--- config.mk ---
export PLATFORM = ihp-sg13g2
export DESIGN_NAME = processor_datapath
export DESIGN_NICKNAME = d
export VERILOG_FILES = /design/src/rtl/processor_datapath.sv
export SDC_FILE = /design/constraint.sdc
export NUM_CORES = 1
export LEC_CHECK = 0
export BUFFER_PORTS_ARGS = -buffer_cell sg13g2_buf_4
export CELL_PAD_IN_SITES_DETAIL_PLACEMENT = 1
export CELL_PAD_IN_SITES_GLOBAL_PLACEMENT = 2
export CORE_MARGIN = 35
export CORE_UTILIZATION = 38
export CTS_CLUSTER_DIAMETER = 100
export CTS_CLUSTER_SIZE = 5
export DETAILED_ROUTE_END_ITERATION = 8
export PLACE_DENSITY_LB_ADDON = 0.25
export SYNTH_ARGS = -nofsm -noshare
export SYNTH_HDL_FRONTEND = slang
export SYNTH_SLANG_ARGS = --single-unit
--- constraint.sdc ---
create_clock -name Clock -period 3.2 [get_ports Clock]
set_input_delay 0.64 -clock Clock [delete_from_list [all_inputs] [get_ports Clock]]
set_output_delay 0.64 -clock Clock [all_outputs]
set_load 0.01 [all_outputs]
--- src/rtl/processor_datapath.sv ---
// processor_datapath: register file, A/G, ALU, shared bus, IR, step counter and memory-side registers
module processor_datapath #(
    parameter int N = 16
) (
    input  logic         Clock,
    input  logic         Resetn,
    input  logic [N-1:0] DIN,
    input  logic         Run,
    input  logic         Clear,
    input  logic         IncrPc,
    input  logic         IRin,
    input  logic [7:0]   Rin,
    input  logic [7:0]   Rout,
    input  logic         Ain,
    input  logic         Gin,
    input  logic         Gout,
    input  logic [1:0]   Ulaop,
    input  logic         DINout,
    input  logic         ADDRin,
    input  logic         DOUTin,
    input  logic         W_D,
    output logic [8:0]   Instrucao,
    output logic [1:0]   Tstep,
    output logic [N-1:0] GRout,
    output logic [N-1:0] BusWires,
    output logic [N-1:0] ADDR,
    output logic [N-1:0] DOUT,
    output logic         W
);
    logic [N-1:0] r_reg [8];
    logic [N-1:0] r_a, r_g, r_addr, r_dout;
    logic [8:0]   r_ir;
    logic [1:0]   r_tstep;
    logic         r_w;
    logic [N-1:0] w_bus, w_alu;
    logic         w_src;
    // lowest-numbered Rout wins among registers; G and DIN override in that order
    always_comb begin
        w_bus = '0;
        for (int i = 7; i >= 0; i--)
            if (Rout[i]) w_bus = r_reg[i];
        if (Gout) w_bus = r_g;
        if (DINout) w_bus = DIN;
    end
    assign w_src = DINout | Gout | (|Rout);
    assign w_alu = (Ulaop == 2'b00) ? r_a + w_bus :
                   (Ulaop == 2'b01) ? r_a - w_bus :
                   (Ulaop == 2'b10) ? r_a & w_bus : r_a;
    always_ff @(posedge Clock) begin
        if (!Resetn) begin
            for (int i = 0; i < 8; i++) r_reg[i] <= '0;
            r_a     <= '0;
            r_g     <= '0;
            r_ir    <= '0;
            r_addr  <= '0;
            r_dout  <= '0;
            r_w     <= 1'b0;
            r_tstep <= 2'b00;
        end else begin
            for (int i = 0; i < 8; i++)
                if (Rin[i]) r_reg[i] <= w_bus;
            if (IncrPc && !Rin[7]) r_reg[7] <= r_reg[7] + N'(1);
            if (Ain) r_a <= w_bus;
            if (Gin) r_g <= w_alu;
            if (IRin) r_ir <= DIN[8:0];
            // with nothing on the bus, ADDR takes the PC for instruction fetch
            if (ADDRin) r_addr <= w_src ? w_bus : r_reg[7];
            if (DOUTin) r_dout <= w_bus;
            r_w     <= W_D;
            r_tstep <= Clear ? 2'b00 : (Run || r_tstep != 2'b00) ? r_tstep + 2'd1 : r_tstep;
        end
    end
    assign Instrucao = r_ir;
    assign Tstep     = r_tstep;
    assign GRout     = r_g;
    assign BusWires  = w_bus;
    assign ADDR      = r_addr;
    assign DOUT      = r_dout;
    assign W         = r_w;
endmodule

--- ihp-sg13g2_excerpts/config.mk ---
# Excerpt of ihp-sg13g2/config.mk
# A value set with ?= is a default, which the design's own settings replace.
export DONT_USE_CELLS += \
sg13g2_lgcp_1 \
sg13g2_sighold \
sg13g2_slgcp_1 \
sg13g2_dfrbp_2
export IO_PLACER_V ?= Metal2
export IO_PLACER_H ?= Metal3
export MIN_ROUTING_LAYER    ?= Metal2
export MAX_ROUTING_LAYER    ?= Metal5
--- ihp-sg13g2_excerpts/tech.lef ---
# Excerpt of ihp-sg13g2/lef/sg13g2_tech.lef
LAYER Metal2
  TYPE ROUTING ;
  DIRECTION VERTICAL ;
  PITCH 0.48 ;
  WIDTH 0.20 ;
END Metal2
LAYER Metal3
  TYPE ROUTING ;
  DIRECTION HORIZONTAL ;
  PITCH 0.42 ;
  WIDTH 0.20 ;
END Metal3
LAYER Metal4
  TYPE ROUTING ;
  DIRECTION VERTICAL ;
  PITCH 0.48 ;
  WIDTH 0.20 ;
END Metal4
LAYER Metal5
  TYPE ROUTING ;
  DIRECTION HORIZONTAL ;
  PITCH 0.42 ;
  WIDTH 0.20 ;
END Metal5
# Excerpt of ihp-sg13g2/lef/sg13g2_stdcell.lef
SITE CoreSite
  CLASS CORE ;
  SIZE 0.48 BY 3.78 ;
END CoreSite
--- ihp-sg13g2_excerpts/setRC.tcl ---
# Excerpt of ihp-sg13g2/setRC.tcl
# Resistance in kohm and capacitance in pF, per um of wire. Final timing uses extracted values instead.
set_layer_rc -layer Metal2 -resistance 2.53519E-03 -capacitance 1.69121E-04
set_layer_rc -layer Metal3 -resistance 1.54329E-03 -capacitance 1.82832E-04
set_layer_rc -layer Metal4 -resistance 6.31424E-04 -capacitance 1.66454E-04
set_layer_rc -layer Metal5 -resistance 6.84051E-04 -capacitance 8.57431E-05
set_wire_rc -signal -resistance 2.07259E-03 -capacitance 1.73072E-04
set_wire_rc -clock -resistance 2.48603E-03 -capacitance 1.44812E-04
--- ihp-sg13g2_excerpts/cells.lib ---
/* Parts of the Liberty data used for synthesis and timing (excerpt, values as in the source). It
   holds, for a selection of cell families, the type with the most instances after synthesis of the
   first run. It also covers part of the worst setup path after layout of the first run. Some of
   that path's arcs have their delay table, with only the index points near the path's slews and
   loads. Where several tables fit an arc's edges, the slowest sets its delay; tables that set no
   delay on this path are left out. Other cells, attributes and tables are omitted. */
/* ihp-sg13g2/lib/sg13g2_stdcell_typ_1p20V_25C.lib */
library (sg13g2_stdcell_typ_1p20V_25C) {
  delay_model : table_lookup;
  capacitive_load_unit (1,pf);
  leakage_power_unit : "1pW";
  time_unit : "1ns";
  voltage_unit : "1V";
  nom_temperature : 25;
  nom_voltage : 1.2;
  operating_conditions (sg13g2_stdcell_typ_1p20V_25C) {
    process : 1;
    temperature : 25;
    voltage : 1.2;
  }
  lu_table_template (TIMING_DELAY_7x7ds1) {
    variable_1 : input_net_transition;
    variable_2 : total_output_net_capacitance;
  }
  cell (sg13g2_a21oi_1) {
    area : 9.072;
    cell_leakage_power : 114.477;
    pin (Y) {
      direction : "output";
      function : "!((A1*A2)+B1)";
    }
    pin (A1) {
      direction : "input";
      capacitance : 0.00301392;
      rise_capacitance : 0.00298592;
      fall_capacitance : 0.00304192;
    }
    pin (A2) {
      direction : "input";
      capacitance : 0.00304949;
      rise_capacitance : 0.00309582;
      fall_capacitance : 0.00300316;
    }
    pin (B1) {
      direction : "input";
      capacitance : 0.00287829;
      rise_capacitance : 0.0029488;
      fall_capacitance : 0.00280779;
    }
  }
  cell (sg13g2_a221oi_1) {
    area : 14.5152;
    pin (Y) {
      direction : "output";
      function : "!((A1*A2)+(B1*B2)+C1)";
      timing () {
        related_pin : "B1";
        timing_sense : negative_unate;
        timing_type : combinational;
        when : "(A1 * !A2 * B2 * !C1)";
        cell_rise (TIMING_DELAY_7x7ds1) {
          index_1 ("0.0966, 0.174");
          index_2 ("0.001, 0.0234");
          values ( \
            "0.122105, 0.32595", \
            "0.141586, 0.351917" \
          );
        }
      }
    }
    pin (A1) {
      direction : "input";
      capacitance : 0.00296655;
      rise_capacitance : 0.00294125;
      fall_capacitance : 0.00299185;
    }
    pin (A2) {
      direction : "input";
      capacitance : 0.00300247;
      rise_capacitance : 0.00305076;
      fall_capacitance : 0.00295419;
    }
    pin (B1) {
      direction : "input";
      capacitance : 0.00292453;
      rise_capacitance : 0.00291621;
      fall_capacitance : 0.00293285;
    }
    pin (B2) {
      direction : "input";
      capacitance : 0.00302059;
      rise_capacitance : 0.00308525;
      fall_capacitance : 0.00295594;
    }
    pin (C1) {
      direction : "input";
      capacitance : 0.0028559;
      rise_capacitance : 0.00293337;
      fall_capacitance : 0.00277843;
    }
  }
  cell (sg13g2_buf_4) {
    area : 14.5152;
    pin (X) {
      direction : "output";
      function : "A";
      timing () {
        related_pin : "A";
        timing_sense : positive_unate;
        timing_type : combinational;
        cell_fall (TIMING_DELAY_7x7ds1) {
          index_1 ("0.0186, 0.0966");
          index_2 ("0.001, 0.0936");
          values ( \
            "0.0624446, 0.126646", \
            "0.0998451, 0.165055" \
          );
        }
      }
    }
    pin (A) {
      direction : "input";
      capacitance : 0.00370215;
      rise_capacitance : 0.0038592;
      fall_capacitance : 0.00354511;
    }
  }
  cell (sg13g2_dfrbpq_1) {
    area : 48.9888;
    cell_leakage_power : 510.516;
    pin (Q) {
      direction : "output";
      function : "IQ";
    }
    pin (CLK) {
      direction : "input";
      capacitance : 0.00276968;
      rise_capacitance : 0.00296935;
      fall_capacitance : 0.00253673;
    }
    pin (D) {
      direction : "input";
      capacitance : 0.00141962;
      rise_capacitance : 0.00140953;
      fall_capacitance : 0.00142972;
    }
    pin (RESET_B) {
      direction : "input";
      capacitance : 0.00508666;
      rise_capacitance : 0.00509659;
      fall_capacitance : 0.00507838;
    }
    ff (IQ,IQN) {
      clear : "RESET_B'";
      clocked_on : "CLK";
      next_state : "D";
    }
  }
  cell (sg13g2_inv_1) {
    area : 5.4432;
    pin (Y) {
      direction : "output";
      function : "!(A)";
      timing () {
        related_pin : "A";
        timing_sense : negative_unate;
        timing_type : combinational;
        cell_fall (TIMING_DELAY_7x7ds1) {
          index_1 ("0.0966, 0.174");
          index_2 ("0.039, 0.0648");
          values ( \
            "0.155482, 0.21366", \
            "0.196172, 0.259858" \
          );
        }
      }
    }
    pin (A) {
      direction : "input";
      capacitance : 0.00286745;
      rise_capacitance : 0.0029192;
      fall_capacitance : 0.00281571;
    }
  }
  cell (sg13g2_nand2_1) {
    area : 7.2576;
    cell_leakage_power : 81.2456;
    pin (Y) {
      direction : "output";
      function : "!(A*B)";
    }
    pin (A) {
      direction : "input";
      capacitance : 0.00288593;
      rise_capacitance : 0.00292764;
      fall_capacitance : 0.00284422;
    }
    pin (B) {
      direction : "input";
      capacitance : 0.00297812;
      rise_capacitance : 0.00309603;
      fall_capacitance : 0.0028602;
    }
  }
  cell (sg13g2_nand2b_1) {
    area : 9.072;
    pin (Y) {
      direction : "output";
      function : "!(!A_N*B)";
      timing () {
        related_pin : "A_N";
        timing_sense : positive_unate;
        timing_type : combinational;
        cell_rise (TIMING_DELAY_7x7ds1) {
          index_1 ("0.174, 0.3294");
          index_2 ("0.001, 0.0234, 0.039");
          values ( \
            "0.106475, 0.173123, 0.216762", \
            "0.136113, 0.205001, 0.248552" \
          );
        }
      }
    }
    pin (A_N) {
      direction : "input";
      capacitance : 0.00224218;
      rise_capacitance : 0.0022721;
      fall_capacitance : 0.00221226;
    }
    pin (B) {
      direction : "input";
      capacitance : 0.00302537;
      rise_capacitance : 0.00314371;
      fall_capacitance : 0.00290704;
    }
  }
  cell (sg13g2_nor2_1) {
    area : 7.2576;
    cell_leakage_power : 82.9235;
    pin (Y) {
      direction : "output";
      function : "!(A+B)";
    }
    pin (A) {
      direction : "input";
      capacitance : 0.00304068;
      rise_capacitance : 0.00301218;
      fall_capacitance : 0.00306918;
    }
    pin (B) {
      direction : "input";
      capacitance : 0.00291906;
      rise_capacitance : 0.00299277;
      fall_capacitance : 0.00284534;
    }
  }
  cell (sg13g2_o21ai_1) {
    area : 9.072;
    cell_leakage_power : 126.64;
    pin (Y) {
      direction : "output";
      function : "!((A1+A2)*B1)";
      timing () {
        related_pin : "A1";
        timing_sense : negative_unate;
        timing_type : combinational;
        cell_fall (TIMING_DELAY_7x7ds1) {
          index_1 ("0.0966, 0.174, 0.3294, 0.6408");
          index_2 ("0.001, 0.0234, 0.039");
          values ( \
            "0.0732122, 0.176555, 0.241735", \
            "0.089886, 0.206298, 0.274053", \
            "0.11147, 0.254549, 0.329951", \
            "0.137592, 0.328458, 0.419869" \
          );
        }
      }
    }
    pin (A1) {
      direction : "input";
      capacitance : 0.00337155;
      rise_capacitance : 0.00346418;
      fall_capacitance : 0.00327892;
    }
    pin (A2) {
      direction : "input";
      capacitance : 0.0033406;
      rise_capacitance : 0.00352754;
      fall_capacitance : 0.00315366;
    }
    pin (B1) {
      direction : "input";
      capacitance : 0.00320963;
      rise_capacitance : 0.00329962;
      fall_capacitance : 0.00311964;
    }
  }
}
# Yosys cells after proc, flatten, opt, wreduce, memory -nomap -nowiden
# Memory sizes are Yosys's and may differ from the RTL's.
# Cells that the tools add are included.
# classes
n_addsub	4
eq_ne	2
mux	51
bitwise_logic	13
reduce_logical	7
# ops
cell	n
16-bit two-way mux	23
1-bit two-way mux	28
16-bit by 1-bit adder with 16-bit output, second input constant	1
16-bit adder	1
16-bit AND	1
16-bit subtractor	1
1-bit OR	11
8-bit OR reduction	1
2-bit by 1-bit adder with 2-bit output, second input constant	1
2-bit by 1-bit == test with 1-bit output, second input constant	1
2-bit == test, second input constant	1
2-bit logical NOT	1
2-bit nonzero test	1
2-bit OR reduction	1
1-bit logical AND	1
1-bit logical NOT	1
1-bit logical OR	1
1-bit NOT	1
# totals
register_bits	76
ramBits	128
inputBits	47
output_inout_bits	76
wordCells	85
mem_count	1
# memory_table
memory	depth	word_bits	rd	rd_clocked_by_memory_dff	wr	line_no	source
r_reg	8	16	8	0	8	30	logic [N-1:0] r_reg [8];

# Depth between registers and ports, before layout
# Gate-level depths: netlist of the first run.
# logic_depth
ltp_word	14
ltp_mapped	20
ltp_nobuf	17

# Worst setup path before layout of the first run
# OpenSTA, ideal clock, no wires.
# synth_path
path_type	input port to flip-flop
from	input Rout[7]
to	register r_g[11] (netlist: GRout[11])
setup_time_ps	119
t_arrival_ps	2736
t_required_ps	3081
slack_ps	345
stages	17
n_path_buf	2
path_cell_list	buf_8 nor2b_2 buf_8 a221oi_1 or3_1 a22oi_1 inv_2 a221oi_1 nor4_2 nor4_2 nor3_2 o21ai_1 a221oi_1 o21ai_1 mux2_1 mux2_1 a21o_1
# synth_between
elab_chain_cells	14
word_cells_on_any_way	16
classes_between	add/sub (2); mux (13); bitwise (1)
# synth_lines
element	line_no	source
from (decl)	13	input logic [7:0] Rout,
16-bit two-way mux (*) (8 in series)	41	if (Rout[i]) w_bus = r_reg[i];
16-bit two-way mux (*)	42	if (Gout) w_bus = r_g;
16-bit two-way mux (*)	43	if (DINout) w_bus = DIN;
branches (longest 3 deep; another with 16-bit subtractor)	n/a	
16-bit two-way mux (*)	46	assign w_alu = (Ulaop == 2'b00) ? r_a + w_bus :
to (signal assigned)	64	if (Gin) r_g <= w_alu;
to (decl)	31	logic [N-1:0] r_a, r_g, r_addr, r_dout;
# Mark *: on every way between the ends.
# A chain may end at the register's enable or synchronous reset.

# Worst setup path after layout of the first run
# layout_path
from	input Rout[6]
to	output BusWires[9]
# layout_between
elab_chain_cells	9
# layout_lines
element	line_no	source
16-bit two-way mux (7 in series)	41	
16-bit two-way mux	42	
16-bit two-way mux	43	
to (decl)	25	output logic [N-1:0] BusWires,
# Every way passes these cells.

# The excerpt's cells in the synthesized netlist of the first run
# synth_cell_usage
cell_type	n	total_area_um2
nor2_1	250	1814.4
dfrbpq_1	204	9993.7
a21oi_1	190	1723.7
o21ai_1	188	1705.5
nand2_1	171	1241.0
inv_1	59	321.1
nand2b_1	50	453.6
a221oi_1	43	624.2
buf_4	6	87.1
other types (24)	453	4415.6
total	1614	22380.0

# Slew, load and delay along the final worst setup path of the first run
# Loads are pin plus wire capacitance. Wire resistance can move a delay away from a plain table lookup.
# layout_path_start
path_type	input port to output port
input_arrival_ns	0.6400
# layout_path_arcs
cell_type	arc	edge_in_out	input_wire_delay_ns	input_slew_ns	fanout	load_pF	cell_delay_ns
buf_4	A->X	fall->fall	0.0007	0.0014	8	0.0359	0.0782
buf_1	A->X	fall->fall	0.0003	0.0403	5	0.0205	0.1102
buf_1	A->X	fall->fall	0.0002	0.0718	5	0.0202	0.1230
nand2_1	B->Y	fall->rise	0.0002	0.0710	1	0.0039	0.0536
a21o_1	A1->X	rise->rise	0.0000	0.0389	1	0.0101	0.1187
a21oi_1	A2->Y	rise->fall	0.0002	0.0540	1	0.0043	0.0714
nor3_1	C->Y	fall->rise	0.0000	0.0479	1	0.0166	0.2052
o21ai_1	A1->Y	rise->fall	0.0005	0.2377	1	0.0171	0.1899
a221oi_1	B1->Y	fall->rise	0.0004	0.1394	2	0.0135	0.2489
nand2b_1	A_N->Y	rise->rise	0.0002	0.2281	5	0.0260	0.1914
inv_1	A->Y	rise->fall	0.0005	0.1182	5	0.0428	0.1753
buf_1	A->X	fall->fall	0.0008	0.1450	2	0.0118	0.1257
buf_4	A->X	fall->fall	0.0001	0.0480	1	0.0167	0.0874
# layout_path_end
t_arrival_ns	2.4233
t_required_ns	2.5600
slack_ns	0.1367

==> results of run 1 <==
## how the worst min path moves through the flow
stage,endpoint,depth (start not counted)
after floorplan,Tstep[0],1
after global placement,Tstep[0],1
after detailed placement,Tstep[0],1
after CTS,Tstep[0],1
after global routing,Tstep[0],1
final,Tstep[0],1
## final cells by class
cell class                      count  area (um2)
Fill cell                        4136       29290
Multi-Input combinational cell   1186       10760
Sequential cell                   204        9994
Timing Repair Buffer              347        3462
Clock buffer                       57        2390
Tie cell                          204        1481
Inverter                           61       335.7
Clock inverter                      1       5.443
## report_power, final
part           total (mW)  switching, mW  internal [mW]
sequential           3.75         0.0868           3.66
combinational        1.01          0.623          0.383
clock                3.37           1.00           2.37
total                8.13           1.71           6.41
## Yosys cell counts, drive strengths merged (8+ instances only)
library cell	count	area share [%]
a221oi	43	2.8
a21o	26	1.5
nand2	171	5.5
nand3b	11	0.62
nor2b	68	2.8
nand2b	50	2.0
buf	162	5.7
dfrbpq	204	45
nor4	8	0.54
nor3	46	1.9
xnor2	21	1.4
nor2	250	8.1
nand3	21	0.85
mux2	9	0.73
xor2	10	0.65
a21oi	190	7.7
inv	61	1.5
a22oi	17	0.82
or2	12	0.49
and2	29	1.2
o21ai	188	7.6
## metal layers
metal	part of all wire (%)	up-vias
Metal3	45	189
Metal1	-	6247
Metal5	0.027	-
Metal4	2.0	4
Metal2	53	5769
## per-stage QoR
stage                     cells  TNS, ps  setup WS (ps)
after detailed placement   2000   -226.0         -92.71
after CTS                  2058        0          48.75
after global routing       2060        0          6.728
final                      2060        0          136.7
after global placement     2000   -60.12         -28.80
after floorplan            1817        0          345.4
## kinds of logic after synthesis
| group | count (synthesis) |
|---|---|
| multiplexers | 9 |
| other | 1 |
| buffers and inverters | 223 |
| XOR/XNOR | 31 |
| flip-flops | 204 |
| AO/OA/AOI/OAI | 464 |
| AND/OR/NAND/NOR | 682 |
## repair_timing
item	CTS	global route
endpoints found under the hold margin	0	0
setup buffers	0	2
endpoints found under the setup margin	0	2
resized for setup	0	1
==> metrics.md, run 1 <==
| Metric | Value |
|---|---|
| Hold WS | 288.0 ps |
| Reg2reg path depth | 16 |
| Fin area | 0.02843 mm2 |
| Worst Min Path Start | Tstep[0] |
| IO Pins | 123 |
| Seq/Total Area, Yosys | 44.65% |
| YS warnings | 1 |
| Post-synth cell types | 33 |
| Antenna viol nets, final | 0 |
| Startpoint types | input pin |
| Most frequent CP cell | buf_1 |
| Mux share of post-synthesis cell area | 0.7297% |
| Largest family of logic cells by synthesized area | simple AND/OR/NAND/NOR gates |
| Overall power | 8.126 mW |
| CTS tree | done |
| Tot GR Track Use | 8.827% |
| Nets | 2101 |
| Routed wire per std cell | 32.65 um |
| TritonCTS Sinks | 204 |
| Max IR drop VDD | 9.311 mV |
| Metal3 global-route usage | 14.39% |
| Worst-margin pin slew | 472.6 ps |
| Worst path required time | 2560 ps |
| Slowest library cell on the worst path | a221oi_1 |
| Worst path top cell family by delay | buffers and inverters |
| Final min period | 3063 ps |
| Max reg flops | 128 |
| CP endpoint | BusWires[9] |
| Largest net degree at the start of global routing | 9 |
| Reg2reg start | GRout[1] |
| Max-fanout violation count | 0 |
| RSZ-0062 raised after global routing | no |
| R2r setup slk | 580 ps |
| GRT busiest layer | Metal2 |
| Final wirelength | 67270 um |
| Vias per Instance | 5.927 |
| Tap Count | 0 |
| Slew headroom | 81.15% |
| Maxcap violations | 0 |
| Vias | 12210 |
| Port bufs | 122 |
| Syn Area/Cell | 13.87 um2 |
| Die Wd | 312.7 um |
| Global-route wire length before repair | 98300 um |
| Outcome | complete, no violations |
| Simple-Gate Fraction of Synth Area | 24.95% |
| Die footprint | 0.09777 mm2 |
| CP bufs+invs | 6 |
| WS Path Type | in2out |
| Clock Latency Late Sink | 330 ps |
| CTS H-tree depth | 3 |
| DRC errors left | 0 |
| GRT Residual Overflow | 0 |
| # diodes | 0 |
| DIE HEIGHT | 312.7 um |
| Starting DRC count in detailed routing | 769 |
| Crit path launch | Rout[6] |
| Synth Register Bits | 204 |
| Routability cong. | 0.5064 |
| Post-synthesis compound-gate area fraction | 20.41% |
| Routed wl Metal4 | 1329 um |
| Placeable Area | 0.05773 mm2 |
| CTS Buffer Depth | 3 |
| Detailed Routing Iterations Pass 1 | 4 |
| Vias in the first global route | 12780 |
| Share of cells above drive strength 1 | 10.19% |
| # hold bufs at CTS | 0 |
| CTS Buf Count | 50 |
| PwrDens | 285.8 mW/mm2 |
| Hold crit path type | reg2reg |
| Slew Viols, Final | 0 |
| Max Clock Freq | 326.4 MHz |
| Post-Route Skew | 16.79 ps |
| Crit-path cells | buf_4 > buf_1 > buf_1 > nand2_1 > a21o_1 > a21oi_1 > nor3_1 > o21ai_1 > a221oi_1 > nand2b_1 > inv_1 > buf_1 > buf_4 |
| Mapped cell area | 0.02238 mm2 |
| Clock slew seen by the registers of the worst setup and hold paths | 20 ps |
| GR Util Metal2 | 21.54% |
| Count of final setup violators | 0 |
| Row Count | 63 |
| Starting Density | 38.77% |
| Worst-path fanout max | 8 |
| Worst path depth | 13 |
| Most common cell after layout, fill and taps aside | nor2_1 |
| Metal4 GRT Util | 0.05590% |
| CP peak stage delay | 250 ps |
| Crit end category | primary output |
| Most frequent cells in the layout | nor2_1 (250), dfrbpq_1 (204), tiehi (204) |
| Synth-to-layout area growth | 27.04% |
| Ys flop type | dfrbpq_1 |
| Metal2 WL | 35840 um |
| Post-synthesis xor/xnor area fraction | 2.011% |
| Cell Area, Placed | 0.02602 mm2 |
| LEAKAGE | 1792 nW |
| Final Hold Viols | 0 |
| DP HPWL | 54070 um |
| Fin crit share | 95.73% |
| Initial antenna violation count | 0 |
| Post-layout utilization of the core | 49.25% |
| CTS root buffer | buf_8 |
| Metal3 WL | 30080 um |
| Mapped Cells | 1614 |
| Reg2reg end | GRout[15] |
| WP data arrival | 2420 ps |
Power figures use the tool's default switching activity.
==> run 2, diff against run 1 <==
--- a/config.mk
+++ b/config.mk
@@ -6,9 +6,10 @@
 export NUM_CORES = 1
 export LEC_CHECK = 0
+export ABC_CLOCK_PERIOD_IN_PS = 3200
 export BUFFER_PORTS_ARGS = -buffer_cell sg13g2_buf_4
 export CELL_PAD_IN_SITES_DETAIL_PLACEMENT = 1
 export CELL_PAD_IN_SITES_GLOBAL_PLACEMENT = 2
 export CORE_MARGIN = 35
-export CORE_UTILIZATION = 38
+export CORE_UTILIZATION = 33
 export CTS_CLUSTER_DIAMETER = 100
 export CTS_CLUSTER_SIZE = 5
==> constraint.sdc (replaced) <==
create_clock -name Clock -period 3.2 [get_ports Clock]
set_input_delay 0.64 -clock Clock [delete_from_list [all_inputs] [get_ports Clock]]
set_output_delay 0.64 -clock Clock [all_outputs]
set_load 0.02 [all_outputs]
==> run 2 against run 1 <==
Net effect: maximum frequency up 1.4%; clock skew is essentially flat; flip-flop and latch count is the same; clock-buffer cell count stayed put; hold slack improved by 5.1 ps; core utilization is 6.3 points lower; setup slack improved by 43 ps; via count shrank 0.89%; clock power about the same; cell count grew 1.7%.
==> metrics.md, run 2 (synthesis results as in run 1) <==
| Metric | Value |
|---|---|
| Port bufs | 122 |
| Row Count | 68 |
| Routed wire per std cell | 32.43 um |
| Max-fanout violation count | 0 |
| Sw Share | 21.27% |
| PwrDens | 284.1 mW/mm2 |
| Vias per Instance | 5.773 |
| Crit-path cells | buf_4 > buf_1 > buf_1 > nand3b_1 > a21o_1 > a21oi_1 > nor3_2 > o21ai_1 > a221oi_1 > buf_2 > nand2b_1 > inv_1 > buf_2 > buf_4 |
| Net Switching | 1.737 mW |
| Most common cell after layout, fill and taps aside | nor2_1 |
| LEAKAGE | 2353 nW |
| Tap Count | 0 |
| CP bufs+invs | 7 |
| GRT busiest layer | Metal2 |
| Detailed Routing Iterations Pass 1 | 4 |
| Metal4 GRT Util | 0.1242% |
| Startpoint types | input pin |
| Slew headroom | 74.80% |
| Routed wl Metal4 | 1103 um |
| Routability cong. | 0.5084 |
| CP peak stage delay | 180 ps |
| Final min period | 3020 ps |
| Setup TNS | 0 ps |
| DRC errors left | 0 |
| WS Path Type | in2out |
| Worst-margin pin slew | 631.7 ps |
| Vias | 12100 |
| Metal3 WL | 31410 um |
| Hold WS | 293.1 ps |
| Synth-to-layout area growth | 28.40% |
| Clock Latency Late Sink | 340 ps |
| IO Pins | 123 |
| # diodes | 0 |
| Placeable Area | 0.06687 mm2 |
| Max Clock Freq | 331.1 MHz |
| CTS Buffer Depth | 3 |
| Count of final setup violators | 0 |
| Max IR drop VDD | 4.082 mV |
| Crit end category | primary output |
| Slowest library cell on the worst path | nand2b_1 |
| Most frequent cells in the layout | nor2_1 (250), buf_1 (237), dfrbpq_1 (204), tiehi (204), a21oi_1 (190) |
| CTS H-tree depth | 3 |
| Starting Density | 33.47% |
| TritonCTS Sinks | 204 |
| Final Hold Viols | 0 |
| Max reg flops | 128 |
| Metal3 global-route usage | 13.75% |
| Worst-path fanout max | 8 |
| Clock slew seen by the registers of the worst setup and hold paths | 20 ps |
| Worst path top cell family by delay | buffers and inverters |
| Initial antenna violation count | 0 |
| Die footprint | 0.1092 mm2 |
| DP HPWL | 55470 um |
| Largest net degree at the start of global routing | 9 |
| Worst path required time | 2560 ps |
| Antenna viol nets, final | 0 |
| Nets | 2137 |
| Internal power | 6.425 mW |
| Metal2 WL | 35450 um |
| Maxcap violations | 0 |
| # hold bufs at CTS | 0 |
| Post-Route Skew | 16.69 ps |
| WP data arrival | 2380 ps |
| Fin crit share | 94.38% |
| GR Util Metal2 | 19.18% |
| Slew Viols, Final | 0 |
| CTS Buf Count | 50 |
| Combinational cell fraction of total power | 12.8% |
| CTS tree | done |
| Share of cells above drive strength 1 | 10.11% |
| Clock power share | 41.3% |
| Die Wd | 330.4 um |
| Post-layout utilization of the core | 42.97% |
| DIE HEIGHT | 330.4 um |
| Setup slack at placement | -179.0 ps |
| RSZ-0062 raised after global routing | no |
| Starting DRC count in detailed routing | 594 |
| Global-route wire length before repair | 99720 um |
| Outcome | complete, no violations |
| Final wirelength | 67960 um |
| Sequential share of power | 45.9% |
| Hold crit path type | reg2reg |
| Vias in the first global route | 13050 |
| Tot GR Track Use | 8.135% |
| GRT Residual Overflow | 0 |
| Final WS setup | 179.7 ps |
| CTS root buffer | buf_8 |
[run 2: cell count changes in the layout (fill, tap and decap cells not counted), sizes merged]
cell / delta
buf: +36
[run 2: power by group through the flow]
| stage | clock (mW) | combinational (mW) | sequential [mW] |
|---|---|---|---|
| after global placement | 0 | 1.03 | 3.78 |
| after global routing | 3.50 | 1.17 | 3.77 |
| final | 3.37 | 1.04 | 3.75 |
| after detailed placement | 0 | 1.04 | 3.78 |
| after floorplan | 0 | 0.598 | 3.76 |
| after CTS | 3.40 | 1.05 | 3.75 |
[run 2: final timing paths]
check	from	to	slack, ps	cells after the start
worst max-delay path	Rout[6]	BusWires[9]	180	14
worst min-delay path	Tstep[0]	Tstep[0]	290	1
worst max register to register	r_reg[0][116]	GRout[15]	520	17
worst min register to register	Tstep[0]	Tstep[0]	290	1
[run 2: metal layers]
metal	part of all wire, %	vias up
Metal1	-	6338
Metal2	52	5615
Metal3	46	147
Metal4	1.6	0
Metal5	0	-
[run 2: timing repair]
item,in CTS,in global routing
gates resized for setup,0,2
pin swaps,1,1
hold endpoints to repair,0,0
setup buffers,2,2
endpoints found under the setup margin,1,4
[run 2: through the flow]
stage | cells | cell area (um2) | power (mW)
floorplan | 1817 | 23850 | 4.356
global placement | 2034 | 26300 | 4.800
detailed placement | 2034 | 26300 | 4.819
CTS | 2094 | 28710 | 8.202
global route | 2096 | 28740 | 8.437
finish | 2096 | 28740 | 8.164
[run 2: layout make-up]
| type | instances | area, um2 |
|---|---|---|
| inverter | 61 | 335.7 |
| timing repair buffer | 383 | 3759 |
| clock buffer | 57 | 2390 |
| tie | 204 | 1481 |
| clock inverter | 1 | 5.443 |
| sequential | 204 | 9994 |
| fill | 4810 | 38140 |
| multi-input combinational | 1186 | 10770 |
==> run 3, diff against run 2 <==
Settings changed: REMOVE_ABC_BUFFERS set to 1.
==> run 3 against run 2 <==
Net effect: maximum frequency shrank 0.55%; wire length is 2.1% lower; critical path depth is 4 higher; via count decreased by 0.48%; setup slack got worse by 17 ps; power increased by 0.17%; critical path type is now in2reg; highest routed layer unchanged.
==> metrics.md, run 3 (synthesis results as in run 1) <==
| Metric | Value |
|---|---|
| Reg2reg end | GRout[11] |
| Worst path top cell family by delay | compound AO/OA/AOI/OAI gates |
| Hold crit path type | reg2reg |
| Metal3 global-route usage | 13.38% |
| Most common cell after layout, fill and taps aside | nor2_1 |
| Vias | 12040 |
| Largest net degree at the start of global routing | 9 |
| Routed wl Metal4 | 1254 um |
| Port bufs | 122 |
| Post-Route Skew | 9.515 ps |
| Fin crit share | 94.90% |
| Cell Area, Placed | 0.02621 mm2 |
| Hold EP | Tstep[0] |
| Reg2reg path depth | 16 |
| Worst-margin pin slew | 679.4 ps |
| Antenna viol nets, final | 0 |
| WP data arrival | 3250 ps |
| CTS tree | done |
| Synth-to-layout area growth | 28.03% |
| Die Wd | 330.4 um |
| Vias in the first global route | 12840 |
| CTS Buffer Depth | 3 |
| Hold depth | 1 |
| CTS H-tree depth | 3 |
| GRT Residual Overflow | 0 |
| Max IR drop VDD | 8.909 mV |
| Startpoint types | input pin |
| # diodes | 0 |
| CP peak stage delay | 220 ps |
| Die footprint | 0.1092 mm2 |
| Most frequent cells in the layout | nor2_1 (250), buf_1 (213), dfrbpq_1 (204), tiehi (204), a21oi_1 (190) |
| Slowest library cell on the worst path | a221oi_1 |
| Global-route wire length before repair | 96960 um |
| Slew headroom | 72.90% |
| Tap Count | 0 |
| Detailed Routing Iterations Pass 1 | 4 |
| Starting DRC count in detailed routing | 470 |
| DP HPWL | 54550 um |
| R2r setup slk | 490 ps |
| CTS Buf Count | 51 |
| Share of cells above drive strength 1 | 10.58% |
| Hold WS | 306.5 ps |
| Final Hold Viols | 0 |
| GR Util Metal2 | 18.36% |
| WS Path Type | in2reg |
| TritonCTS Sinks | 204 |
| CTS root buffer | buf_8 |
| Worst Min Path Start | Tstep[0] |
| Worst-path fanout max | 8 |
| CP bufs+invs | 3 |
| Tot GR Track Use | 7.887% |
| Reg2reg start | r_reg[0][116] |
| Final min period | 3037 ps |
| Placeable Area | 0.06687 mm2 |
| Metal4 GRT Util | 0.2834% |
| Fin area | 0.02865 mm2 |
| DRC errors left | 0 |
| Combinational cell fraction of total power | 12.7% |
| Row Count | 68 |
| Sequential share of power | 45.8% |
| Maxcap violations | 0 |
| GRT busiest layer | Metal2 |
| Nets | 2120 |
| Routed wire per std cell | 31.99 um |
| Final wirelength | 66540 um |
| Metal3 WL | 30570 um |
| Clock slew seen by the registers of the worst setup and hold paths | 20 ps |
| Crit end category | register |
| Internal power | 6.448 mW |
| Count of final setup violators | 0 |
| Outcome | complete, no violations |
| Crit-path cells | buf_4 > nor2b_2 > a221oi_1 > nand2b_1 > a221oi_1 > o21ai_1 > a221oi_1 > buf_1 > buf_1 > a21oi_1 > nand2b_1 > a221oi_1 > a21o_1 > nand2_1 > o21ai_1 > mux2_1 > mux2_1 > a21o_1 |
| Slew Viols, Final | 0 |
| PwrDens | 285.4 mW/mm2 |
| Post-layout utilization of the core | 42.85% |
| Sw Share | 21.13% |
| Starting Density | 33.47% |
| Fillers | 4836 |
| Clock Latency Late Sink | 330 ps |
| Max reg flops | 128 |
| Routability cong. | 0.5069 |
| Max Clock Freq | 329.3 MHz |
| IO Pins | 123 |
| Most frequent CP cell | a221oi_1 |
| LEAKAGE | 2358 nW |
| Metal2 WL | 34720 um |
| DIE HEIGHT | 330.4 um |
| Clock power share | 41.5% |
| Vias per Instance | 5.789 |
| Net Switching | 1.728 mW |
| RSZ-0062 raised after global routing | no |
| Max-fanout violation count | 0 |
| Worst path required time | 3420 ps |
| Initial antenna violation count | 0 |
-- run 3: power by group through the flow --
| stage | Combinational [mW] | Clock, mW | Sequential (mW) |
|---|---|---|---|
| after CTS | 1.05 | 3.42 | 3.75 |
| after floorplan | 0.504 | 0 | 3.77 |
| after global routing | 1.16 | 3.53 | 3.76 |
| final | 1.04 | 3.40 | 3.74 |
| after detailed placement | 1.04 | 0 | 3.77 |
| after global placement | 1.03 | 0 | 3.77 |
-- run 3: layout make-up --
| cell class | count | area, um2 | share of cell area [%] |
|---|---|---|---|
| clock buffer | 58 | 2413 | 8.421 |
| clock inverter | 2 | 12.70 | 0.04432 |
| inverter | 61 | 335.7 | 1.171 |
| multi-input combinational | 1186 | 10770 | 37.57 |
| sequential | 204 | 9994 | 34.88 |
| tie | 204 | 1481 | 5.167 |
| timing repair buffer | 365 | 3652 | 12.75 |
-- run 3: worst max-delay path by stage --
stage,start,to,slack [ps],cells past startpoint
after CTS,Rout[7],GRout[11],130,17
after global routing,Rout[7],GRout[11],2,18
final,Rout[7],GRout[11],160,18
after global placement,Rout[6],GRout[11],-180,20
after floorplan,Rout[7],GRout[11],-350,15
after detailed placement,Rout[7],GRout[11],-220,18
-- run 3: what timing repair did --
item | CTS | global route
endpoints found under the setup margin | 0 | 3
gates resized for setup | 0 | 2
hold buffers | 0 | 0
setup buffers | 0 | 2
-- run 3: routing by layer --
metal,part of all wire [%],up-vias
Metal5,0,-
Metal2,52,5605
Metal1,-,6308
Metal3,46,129
Metal4,1.9,0
-- run 3: stage by stage --
step	std cells	setup slack (ps)	total power, mW	TNS [ps]
final	2080	163.1	8.178	0
after global routing	2080	1.878	8.452	0
after CTS	2078	129.8	8.210	0
after detailed placement	2018	-218.8	4.811	-923.5
after global placement	2018	-178.9	4.792	-654.3
after floorplan	1655	-345.6	4.272	-972.8
